**config.mk**
```make
export PLATFORM = ihp-sg13g2
export DESIGN_NAME = dual_clk_fifo
export DESIGN_NICKNAME = d
export VERILOG_FILES = /design/src/rtl/dual_clk_fifo_pkg.sv /design/src/rtl/dual_clk_fifo_ram.sv /design/src/rtl/dual_clk_fifo.sv
export SDC_FILE = /design/constraint.sdc
export NUM_CORES = 1
export LEC_CHECK = 0
export BUFFER_PORTS_ARGS = -buffer_cell sg13g2_buf_2
export CAP_MARGIN = 25
export CORE_ASPECT_RATIO = 0.5
export CORE_MARGIN = 20
export CORE_UTILIZATION = 50
export CTS_CLUSTER_SIZE = 5
export DETAILED_ROUTE_END_ITERATION = 8
export HOLD_SLACK_MARGIN = 0.15
export PLACE_DENSITY_LB_ADDON = 0.05
export SYNTH_ARGS = -nofsm -noshare
export SYNTH_HDL_FRONTEND = slang
export SYNTH_HIERARCHICAL = 1
export SYNTH_SLANG_ARGS = --single-unit
```
**constraint.sdc**
```tcl
create_clock -name clk_w -period 2.53 [get_ports clk_w]
set_clock_uncertainty 0.15 [all_clocks]
set_input_delay 0.253 -clock clk_w [delete_from_list [all_inputs] [get_ports clk_w]]
set_output_delay 0.253 -clock clk_w [all_outputs]
set_load 0.01 [all_outputs]
```
**src/rtl/dual_clk_fifo_pkg.sv**
```systemverilog
// dual_clk_fifo_pkg: shared sizes and types for the byte FIFO.
// Provides DATA_W/ADDR_W/CNT_W/DEPTH plus data_t, ptr_t and cnt_t.
package dual_clk_fifo_pkg;
    localparam int DATA_W = 8;
    localparam int ADDR_W = 6;
    localparam int CNT_W  = 8;
    localparam int DEPTH  = 2 ** ADDR_W;
    typedef logic [DATA_W-1:0] data_t;
    typedef logic [ADDR_W-1:0] ptr_t;
    typedef logic [CNT_W-1:0]  cnt_t;
endpackage

```
**src/rtl/dual_clk_fifo_ram.sv**
```systemverilog
// fifo_ram: DEPTH x DATA_W storage with sync write and registered sync read.
// Ports: clk, rst (clears only the read register), we/waddr/wdata write port,
//        re/raddr read request, rdata registered read data (holds when re=0).
module fifo_ram
    import dual_clk_fifo_pkg::*;
(
    input  logic  clk,
    input  logic  rst,
    input  logic  we,
    input  ptr_t  waddr,
    input  data_t wdata,
    input  logic  re,
    input  ptr_t  raddr,
    output data_t rdata
);
    data_t mem [DEPTH];

    // Storage is deliberately left out of reset; only the output register clears.
    always_ff @(posedge clk) begin
        if (we) mem[waddr] <= wdata;
    end

    always_ff @(posedge clk) begin
        if (rst)     rdata <= '0;
        else if (re) rdata <= mem[raddr];
    end
endmodule

```
**src/rtl/dual_clk_fifo.sv**
```systemverilog
// dual_clk_fifo: byte-wide single-clock FIFO with empty/full flags and occupancy count.
// Ports: clk_w (the clock), clk_r (unused, tie to clk_w source), rst (sync, active-high),
//        buf_in/wr_en write side, rd_en/buf_out read side (data one edge after accept),
//        buf_empty/buf_full flags and fifo_counter (0..DEPTH).
module dual_clk_fifo
    import dual_clk_fifo_pkg::*;
(
    input  logic  clk_w,
    input  logic  clk_r,
    input  logic  rst,
    input  data_t buf_in,
    input  logic  wr_en,
    input  logic  rd_en,
    output data_t buf_out,
    output logic  buf_empty,
    output logic  buf_full,
    output cnt_t  fifo_counter
);
    ptr_t wr_ptr, rd_ptr;
    logic wr_acc, rd_acc;
    logic unused_clk_r;

    assign unused_clk_r = clk_r;
    assign buf_empty    = fifo_counter == '0;
    assign buf_full     = fifo_counter == cnt_t'(DEPTH);
    assign wr_acc       = wr_en & ~buf_full;
    assign rd_acc       = rd_en & ~buf_empty;

    always_ff @(posedge clk_w) begin
        if (rst) begin
            wr_ptr       <= '0;
            rd_ptr       <= '0;
            fifo_counter <= '0;
        end else begin
            if (wr_acc) wr_ptr <= wr_ptr + 1'b1;
            if (rd_acc) rd_ptr <= rd_ptr + 1'b1;
            fifo_counter <= (wr_acc & ~rd_acc) ? fifo_counter + 1'b1 :
                            (rd_acc & ~wr_acc) ? fifo_counter - 1'b1 : fifo_counter;
        end
    end

    fifo_ram u_ram (
        .clk   (clk_w),
        .rst   (rst),
        .we    (wr_acc),
        .waddr (wr_ptr),
        .wdata (buf_in),
        .re    (rd_acc),
        .raddr (rd_ptr),
        .rdata (buf_out)
    );
endmodule

```
==> results of run 1 <==
==> timing repair <==
item | in CTS | in global routing
setup endpoints to repair | 0 | 20
gates resized for setup | 0 | 3
hold endpoints to repair | 52 | 0
hold buffers | 14 | 0
==> synthesized netlist by cell type, types with 2 or more instances <==
| cell type | number |
|---|---|
| nand2b_1 | 18 |
| a221oi_1 | 8 |
| xor2_1 | 8 |
| and2_1 | 10 |
| nand4_1 | 11 |
| nor2b_1 | 18 |
| nand2_2 | 2 |
| a21o_1 | 7 |
| a21oi_1 | 5 |
| nor2_1 | 126 |
| buf_2 | 21 |
| nand3_1 | 24 |
| mux2_1 | 584 |
| xnor2_1 | 7 |
| nor4_1 | 14 |
| or3_1 | 3 |
| buf_4 | 70 |
| tiehi | 2 |
| inv_4 | 2 |
| buf_16 | 13 |
| mux4_1 | 112 |
| nand2_1 | 28 |
| o21ai_1 | 18 |
| nor4_2 | 2 |
| nor3_1 | 10 |
| buf_1 | 61 |
| a22oi_1 | 31 |
| dfrbpq_1 | 540 |
| inv_1 | 10 |
| buf_8 | 39 |
| and3_1 | 2 |
==> cell families after synthesis <==
kind of cell    count (synthesis)  share of synthesized area
mux                           696                     0.3103
compound gates                 69                    0.01566
xor+xnor                       15                   0.004546
other cells                     2                  0.0003030
flops                         540                     0.5523
buf+inv                       217                    0.06769
simple gates                  276                    0.04917
==> report_power, final <==
part	internal (mW)	switching, mW
logic	1.18	1.15
registers	12.2	0.212
clock network	7.37	3.11
==> final cells by class <==
class	count	area [um^2]
Fill cell	4407	37570
Sequential cell	540	26450
Multi-Input combinational cell	1056	18200
Clock buffer	129	5851
Tie cell	540	3919
Timing Repair Buffer	257	2143
Inverter	13	83.46
==> layer usage <==
layer   vias to the layer above  GRT usage  part of all wire
Metal1                     7983          -                 -
Metal2                     6901     0.1957              0.44
Metal4                        2  0.0006903             0.014
Metal5                        -  0.0004618            0.0013
Metal3                      160     0.1866              0.54
==> per-stage QoR <==
| step | hold WS (ps) | setup slack, ps | instance area (um^2) |
|---|---|---|---|
| 2_1_floorplan | 142.4 | 725.0 | 51800 |
| 3_3_place_gp | 157.8 | 181.4 | 50560 |
| 3_5_place_dp | 159.3 | 142.4 | 50560 |
| 4_1_cts | 165.9 | 91.76 | 56640 |
| 5_1_grt | 170.8 | -17.44 | 56650 |
| 6_report | 162.1 | 217.6 | 56650 |
==> critical path: cells and delay by family (launching register included) <==
kind          cells  cell delay (ps)
simple gates      5             1050
mux               1              280
buf+inv           3              440
flops             1              260
==> sequential cells by signal, indices dropped and copies added, names as in the netlist <==
signal / flops
wr_ptr: 6
u_ram/mem: 512
u_ram/rdata: 8
rd_ptr: 6
fifo_counter: 8
==> path summary, 6_finish.rpt <==
path / to / slack [ps] / cells after the start
max: u_ram/mem[9][0] / 220 / 9
min reg2reg: u_ram/mem[4][3] / 160 / 1
max reg2reg: u_ram/mem[9][0] / 220 / 9
min: u_ram/mem[4][3] / 160 / 1
==> impl_metrics.csv, run 1 <==
group,metric,value,unit
outcome,status,"finished, violations left",
outcome,violations,"max-fanout violations",
route,route.metal4.wl,1267,um
layout,final_util,0.6013,
timing,finalHoldViolCount,0,
global_routing,antenna_found_initial,0,
pwr,powerDensity,444.7,mW/mm^2
clock_network,clk_pin_slew,20,ps
clock_network,cts_setup_buffers,0,
global_routing,grt_pass1_vias,16870,
route,post_drt_wl_per_cell,35.82,um
critical_path,crit_chain,"nor4_2 > nand3_1 > inv_4 > nor2_1 > buf_1 > nand3_1 > buf_1 > nor2_1 > mux2_1",
timing,setup_viol,0,
pwr,p_leak,2766,nW
pwr,power,25.19,mW
timing,tightestPinTransition,696.4,ps
critical_path,cpPeakStageDelay,570,ps
timing,rsz0062_at_grt,"true",
critical_path,critPathKind,"reg -> reg",
floorplanning,die_area,0.1237,mm^2
route,drt_iter0_markers,519,
synthesis,ys.flop_type,"dfrbpq_1",
clock_network,h-tree-depth,4,
global_routing,grt_usage,0.09590,
critical_path,startpoint_type,"register",
synthesis,ys_seq_area_frac,0.5523,
critical_path,cpMaxStageDelayCell,"nor2_1",
floorplanning,core_area,0.09422,mm^2
synthesis,ys_ff_latch,540,
route,wl_metal3,49300,um
clock_network,clk_latency,340,ps
route,via_count,15050,
placement,post-dp-hpwl,66530,um
floorplanning,dieWidth,477.7,um
layout,final_cell_count_no_fill,2535,
global_routing,grt_pass1_wl,134000,um
synthesis,avgSynthCellArea,26.39,um^2
layout,drive_above_1_share,0.08284,
timing,slew_viol_final,0,
route,drt-metal2-wl,40120,um
timing,clock.fmax,432.4,MHz
floorplanning,start_util,0.5084,
timing,drv_fanout,1,
critical_path,arrival,2380,ps
floorplanning,num_rows,57,
critical_path,path_max_fanout,8,
worst_hold_path,hold_path_startpoint,"u_ram/mem[4][3]",
layout,final_common_cell,"mux2_1",
synthesis,syn-cell-area,0.04790,mm^2
timing,finalCritPeriodShare,0.9140,
synthesis,syn_inst,1815,
pwr,ir_drop,0.005884,V
synthesis,yosys-top-cells-area,"dfrbpq_1 55%, mux2_1 22%, mux4_1 8.9%, buf_4 2.1%, buf_8 1.9%",
route,drt_wl_total,90800,um
synthesis,yosys.area.top_type,"dfrbpq_1",
critical_path,cp.required,2600,ps
route,drc_errors,0,
layout,final_net_count,2546,
layout,final_cell_mix,"584 x mux2_1, 540 x dfrbpq_1, 540 x tiehi",
synthesis,ys_types,40,
clock_network,cts.sinks,540,
floorplanning,die_h,258.9,um
floorplanning,ios,31,
clock_network,cts_root_buf,"buf_16",
timing,fin_tns_setup,0,ps
worst_hold_path,worst_hold_path_type,"reg -> reg",
clock_network,clk_path_buf_depth,3,
placement,io_buffers,29,
clock_network,cts_tree,"done",
clock_network,numCtsBuffers,125,
global_routing,overflow,0,
timing,slew_headroom,0.7222,
layout,antenna_cells,0,
synthesis,yosysTopAreaCellShare,0.5523,
layout,synthToLayoutAreaGrowth,18.27,%
route,drt-pass1-iter-count,4,
timing,finalCriticalPeriod,2312,ps
global_routing,grt_max_degree,17,
critical_path,endpoint_kind,"register",
placement,gp_congestion,0.4694,
route,ant_nets,0,
critical_path,critPathLaunch,"fifo_counter[2]",
job,cap_violations,0,
critical_path,reg2reg_from,"fifo_counter[2]",
route,drt-vias-per-instance,5.935,
floorplanning,nWellTaps,0,
placement,place_inst,2392,
synthesis,synth_warnings,4,
(Power assumes the default switching activity.)
==> run 2, diff against run 1 <==
--- a/config.mk
+++ b/config.mk
@@ -7,6 +7,8 @@
 export LEC_CHECK = 0
 export BUFFER_PORTS_ARGS = -buffer_cell sg13g2_buf_2
 export CAP_MARGIN = 25
+export CELL_PAD_IN_SITES_DETAIL_PLACEMENT = 0
+export CELL_PAD_IN_SITES_GLOBAL_PLACEMENT = 1
 export CORE_ASPECT_RATIO = 0.5
 export CORE_MARGIN = 20
 export CORE_UTILIZATION = 50
==> run 2 against run 1 <==
Against the previous run: the run still ends with max-fanout violations unresolved; sequential cell count stayed put; global-route usage down 0.058 points; setup slack improved by 54 ps; clock-buffer cell count stayed put; routed wire length decreased by 0.12%; largest cell class unchanged.
==> impl_metrics.csv, run 2 (same netlist as run 1, synthesis figures left out) <==
group,metric,value,unit
timing,finalCriticalPeriod,2258,ps
clock_network,cts_setup_buffers,0,
timing,finalCritPeriodShare,0.8925,
route,drt_wl_total,90690,um
layout,top_regs,"u_ram/mem (512), fifo_counter (8), u_ram/rdata (8)",
clock_network,clk_path_buf_depth,3,
pwr,seq_power_share,0.490,
layout,final_common_cell,"mux2_1",
critical_path,worst_path_most_repeated_cell,"a22oi_1",
layout,final_cell_mix,"584 x mux2_1, 540 x dfrbpq_1, 540 x tiehi",
critical_path,cpMaxStageDelayCell,"dfrbpq_1",
global_routing,grt_max_degree,17,
critical_path,startpoint_type,"register",
critical_path,critPathLaunch,"rd_ptr[2]",
timing,rsz0062_at_grt,"false",
pwr,switchingPower,4.454,mW
global_routing,grt_usage,0.09532,
floorplanning,core_area,0.09422,mm^2
job,cap_violations,0,
layout,final_net_count,2569,
outcome,status,"finished, violations left",
route,drt_iter0_markers,437,
timing,drv_fanout,1,
route,post_drt_wl_per_cell,35.45,um
timing,slew_headroom,0.6972,
clock_network,cts.sinks,540,
layout,drive_above_1_share,0.08835,
layout,antenna_cells,0,
pwr,p_comb_frac,0.096,
floorplanning,ios,31,
floorplanning,die_area,0.1237,mm^2
outcome,violations,"max-fanout violations",
critical_path,cp.required,2600,ps
route,drc_errors,0,
critical_path,cpPeakStageDelay,340,ps
timing,setup_viol,0,
floorplanning,dieWidth,477.7,um
clock_network,h-tree-depth,4,
critical_path,crit_chain,"buf_8 > buf_1 > mux4_1 > a22oi_1 > nand2_1 > a22oi_1 > a221oi_1 > a21o_1",
critical_path,path_max_fanout,8,
layout,fillers,4425,
floorplanning,start_util,0.5084,
pwr,swShare,0.1767,
timing,timing.hold.ws,162.8,ps
clock_network,numCtsBuffers,125,
timing,slew_viol_final,0,
critical_path,reg2reg_from,"rd_ptr[2]",
pwr,ir_drop,0.01159,V
pwr,powerDensity,443.0,mW/mm^2
clock_network,clk_latency,340,ps
placement,post-dp-hpwl,67270,um
placement,io_buffers,29,
timing,tightestPinTransition,759.2,ps
placement,gp_congestion,0.4835,
layout,largest-register,"u_ram/mem",
clock_network,clk_pin_slew,20,ps
critical_path,critPathKind,"reg -> reg",
layout,largest_reg_flops,512,
pwr,power.internal,20.75,mW
layout,synthToLayoutAreaGrowth,18.81,%
worst_hold_path,worst_hold_path_type,"reg -> reg",
global_routing,overflow,0,
floorplanning,die_h,258.9,um
critical_path,arrival,2330,ps
floorplanning,num_rows,57,
global_routing,grt_pass1_vias,16850,
pwr,power,25.21,mW
global_routing,antenna_found_initial,0,
route,ant_nets,0,
route,via_count,14960,
floorplanning,nWellTaps,0,
timing,finalHoldViolCount,0,
pwr,clkPwrFrac,0.414,
clock_network,cts_root_buf,"buf_16",
global_routing,grt_pass1_wl,132700,um
route,drt-vias-per-instance,5.846,
timing,fin_tns_setup,0,ps
critical_path,endpoint_kind,"register",
timing,clock.fmax,442.9,MHz
pwr,p_leak,2748,nW
route,drt-pass1-iter-count,4,
worst_hold_path,hold_path_startpoint,"u_ram/mem[27][1]",
clock_network,cts_tree,"done",
## run 2: changes by cell type in the layout (fill, tap and decap cells not counted)
cell | before | now
buf_2 | 62 | 72
buf_1 | 177 | 186
buf_8 | 1 | 6
dlygate4sd3_1 | 14 | 12
nand2b_1 | 18 | 16
nand2b_2 | 0 | 2
nor2_1 | 123 | 125
nor2_2 | 3 | 1
buf_4 | 3 | 4
## run 2: what timing repair did
action,in CTS,in global routing
endpoints found under the setup margin,0,75
hold buffers,12,0
resized for setup,0,3
hold endpoints to repair,48,0
## run 2: final timing paths
path / endpoint / slack (ps) / depth (start not counted)
min reg2reg: u_ram/mem[27][1] / 160 / 1
min: u_ram/mem[27][1] / 160 / 1
max: u_ram/rdata[1] / 270 / 8
max reg2reg: u_ram/rdata[1] / 270 / 8
## run 2: worst max-delay path, delay by kind of cell (launching register included)
kind / cells / cell delay (ps)
AO/OA/AOI/OAI: 4 / 830
multiplexers: 1 / 270
flip-flops: 1 / 340
buffers and inverters: 2 / 340
AND/OR/NAND/NOR: 1 / 200
## run 2: power groups by stage
stage,logic (mW),registers [mW],clock network (mW)
2_1_floorplan,1.85,12.4,0
3_3_place_gp,2.39,12.4,0
3_5_place_dp,2.38,12.4,0
4_1_cts,2.42,12.4,10.5
5_1_grt,2.62,12.4,10.8
6_report,2.41,12.4,10.4
## run 2: per-layer routing
layer	wire (um)	up-vias	GRT usage	part of all wire
Metal5	680	-	0.002119	0.0075
Metal4	1569	14	0.003141	0.017
Metal3	49200	144	0.1894	0.54
Metal2	39240	6754	0.1849	0.43
Metal1	-	8043	-	-
## run 2: area by class of cell
type / instances / area (um^2) / share of cell area
sequential: 540 / 26450 / 0.4648
multi-input combinational: 1056 / 18200 / 0.3198
clock buffer: 129 / 5851 / 0.1028
tie: 540 / 3919 / 0.06887
timing repair buffer: 280 / 2399 / 0.04215
inverter: 13 / 83.46 / 0.001467
## run 2: metrics by stage
| stage | cell area, um^2 | setup slack [ps] | utilization | std cells |
|---|---|---|---|---|
| global placement | 50850 | 143.7 | 0.5397 | 2417 |
| finish | 56910 | 272.0 | 0.6040 | 2558 |
| detailed placement | 50850 | 122.1 | 0.5397 | 2417 |
| global route | 56910 | 75.84 | 0.6040 | 2558 |
| floorplan | 51800 | 725.0 | - | 2353 |
| CTS | 56890 | 87.26 | 0.6039 | 2558 |
==> run 3, diff against run 2 <==
--- a/config.mk
+++ b/config.mk
@@ -18,5 +18,4 @@
 export PLACE_DENSITY_LB_ADDON = 0.05
 export SYNTH_ARGS = -nofsm -noshare
 export SYNTH_HDL_FRONTEND = slang
-export SYNTH_HIERARCHICAL = 1
 export SYNTH_SLANG_ARGS = --single-unit
==> run 3 against run 2 <==
Against the previous run: the run still ends with max-fanout violations unresolved; fmax down 4.6%; clock power about the same; non-clock buffer count down 26; die area grew 0.72%; sequential share of layout area down 0.12 points; critical path depth shrank 2; routed wire length rose by 3.4%; combinational power is 33% higher; sequential power is essentially flat; critical path type unchanged.
==> impl_metrics.csv, run 3 <==
group,metric,value,unit
outcome,status,"finished, violations left",
outcome,violations,"max-fanout violations",
layout,final_cell_count_no_fill,2577,
global_routing,grt_max_degree,17,
synthesis,synth.area.mux_share,0.3077,
floorplanning,nWellTaps,0,
global_routing,grt_usage,0.09761,
critical_path,critPathKind,"reg -> reg",
timing,finalHoldViolCount,0,
synthesis,yosys.area_share.simple,0.05734,
job,cap_violations,0,
synthesis,synth_common_cells,"632 x mux2_1, 540 x dfrbpq_1, 89 x mux4_1",
floorplanning,ios,31,
clock_network,cts_tree,"done",
synthesis,yosys-top-cells-area,"dfrbpq_1 55%, mux2_1 24%, mux4_1 7.0%, buf_8 3.3%, buf_4 1.7%",
clock_network,numCtsBuffers,125,
synthesis,yosysTopAreaCellShare,0.5478,
pwr,powerDensity,456.9,mW/mm^2
global_routing,overflow,0,
synthesis,yosys.area.top_type,"dfrbpq_1",
placement,gp_congestion,0.4664,
synthesis,ys_types,41,
synthesis,synth-xor-area-share,0.003306,
pwr,ir_drop,0.007411,V
route,via_count,15360,
clock_network,clk_latency,340,ps
timing,rsz0062_at_grt,"true",
layout,top_regs,"u_ram.mem (512), fifo_counter (8), u_ram.rdata (8)",
clock_network,cts.sinks,540,
critical_path,startpoint_type,"register",
route,drt_iter0_markers,510,
clock_network,h-tree-depth,4,
global_routing,grt_pass1_vias,17400,
timing,fin_tns_setup,0,ps
route,ant_nets,0,
layout,largest-register,"u_ram.mem",
layout,final_common_cell,"mux2_1",
floorplanning,die_area,0.1246,mm^2
layout,antenna_cells,0,
clock_network,clk_path_buf_depth,3,
global_routing,grt_pass1_wl,138300,um
pwr,p_leak,2783,nW
layout,largest_reg_flops,512,
layout,final_net_count,2588,
route,drt-vias-per-instance,5.959,
synthesis,synth_comb_area_leader,"multiplexers",
synthesis,syn_inst,1878,
synthesis,syn-cell-area,0.04829,mm^2
critical_path,cpPeakStageDelay,580,ps
timing,slew_headroom,0.6896,
route,drt-pass1-iter-count,4,
critical_path,endpoint_kind,"register",
clock_network,clk_pin_slew,20,ps
synthesis,yosysMostFrequentCell,"mux2_1",
timing,finalCriticalPeriod,2366,ps
critical_path,ff2ff_setup_slack,160,ps
layout,seq_area,0.02645,mm^2
pwr,power,26.07,mW
layout,fillers,4413,
floorplanning,dieWidth,479.5,um
synthesis,avgSynthCellArea,25.71,um^2
synthesis,ys_ff_latch,540,
layout,multi_input_area,0.01849,mm^2
critical_path,path_max_fanout,8,
layout,synthToLayoutAreaGrowth,18.16,%
critical_path,crit_chain,"nor3_2 > nand4_1 > nand2_2 > nor4_1 > nand2_1 > mux2_1",
floorplanning,start_util,0.5103,
timing,tightestPinTransition,778.3,ps
synthesis,synth_compound_area_frac,0.01446,
floorplanning,num_rows,57,
global_routing,antenna_found_initial,0,
worst_hold_path,worst_hold_path_type,"reg -> reg",
timing,finalCritPeriodShare,0.9352,
layout,final_cell_mix,"632 x mux2_1, 540 x dfrbpq_1, 540 x tiehi",
floorplanning,core_area,0.09463,mm^2
route,post_drt_wl_per_cell,36.40,um
synthesis,ys_seq_area_frac,0.5478,
synthesis,synth_warnings,1,
layout,final_util,0.6030,
placement,post-dp-hpwl,69080,um
critical_path,cp.required,2600,ps
critical_path,arrival,2440,ps
synthesis,ys.flop_type,"dfrbpq_1",
route,drt_wl_total,93790,um
floorplanning,die_h,259.8,um
critical_path,cpMaxStageDelayCell,"nand2_1",
timing,slew_viol_final,0,
placement,io_buffers,29,
route,drc_errors,0,
layout,drive_above_1_share,0.1013,
clock_network,cts_root_buf,"buf_16",
timing,drv_fanout,1,
placement,place_inst,2431,
timing,setup_viol,0,
timing,clock.fmax,422.6,MHz
[run 3: cell count changes after synthesis, moves of 26 or more]
| cell | delta |
|---|---|
| nand2_2 | +32 |
| a22oi_1 | -26 |
| buf_8 | +28 |
| nor4_1 | +26 |
| nor2_1 | -41 |
| mux2_1 | +48 |
[run 3: power breakdown]
part | internal [mW] | total (mW) | switching (mW)
clock network | 7.37 | 10.5 | 3.11
logic | 1.72 | 3.20 | 1.48
registers | 12.2 | 12.4 | 0.196
[run 3: cell families after synthesis]
| family | Yosys count |
|---|---|
| AOI/OAI and AO/OA | 69 |
| xor gates and xnor gates | 11 |
| buffers and inverters | 236 |
| DFF | 540 |
| muxes | 721 |
| other | 1 |
| and+or+nand+nor | 300 |
[run 3: per-stage QoR]
| stage | hold slack (ps) | setup WS (ps) | area, um^2 |
|---|---|---|---|
| after floorplan | 141.9 | 961.8 | 52200 |
| final | 149.4 | 164.0 | 57060 |
| after detailed placement | 131.4 | 193.1 | 50930 |
| after global routing | 165.6 | -6.804 | 57060 |
| after CTS | 154.3 | 168.8 | 57060 |
| after global placement | 130.0 | 246.0 | 50930 |
[run 3: area by class of cell]
type,instances,share of cell area
sequential,540,0.4636
multi-input combinational,1101,0.3240
timing repair buffer,254,0.03988
inverter,13,0.001272
tie,540,0.06869
clock buffer,129,0.1026
[run 3: layer usage]
metal   GRT usage  vias up  wire length [um]
Metal4  0.0006999       14               822
Metal5   0.001786        -               492
Metal3     0.1897      132             49440
Metal2     0.1977     7105             43030
Metal1          -     8105                 -
[run 3: worst paths after layout]
| kind | startpoint | to | depth (start not counted) |
|---|---|---|---|
| hold reg to reg | u_ram.rdata[2] | u_ram.rdata[2] | 2 |
| setup / recovery | fifo_counter[0] | u_ram.mem[36][3] | 6 |
| hold / removal | u_ram.rdata[2] | u_ram.rdata[2] | 2 |
| setup reg to reg | fifo_counter[0] | u_ram.mem[36][3] | 6 |
[run 3: worst max-delay path: cells and delay by family (launching register included)]
kind,cells,cell delay (ps)
mux,1,230
simple gates,5,1590
flops,1,260
[run 3: what timing repair did]
| action | CTS | global route |
|---|---|---|
| gates resized for setup | 0 | 0 |
| hold buffers | 17 | 0 |
| hold endpoints to repair | 61 | 0 |
| setup endpoints to repair | 0 | 4 |
| setup buffers | 0 | 0 |
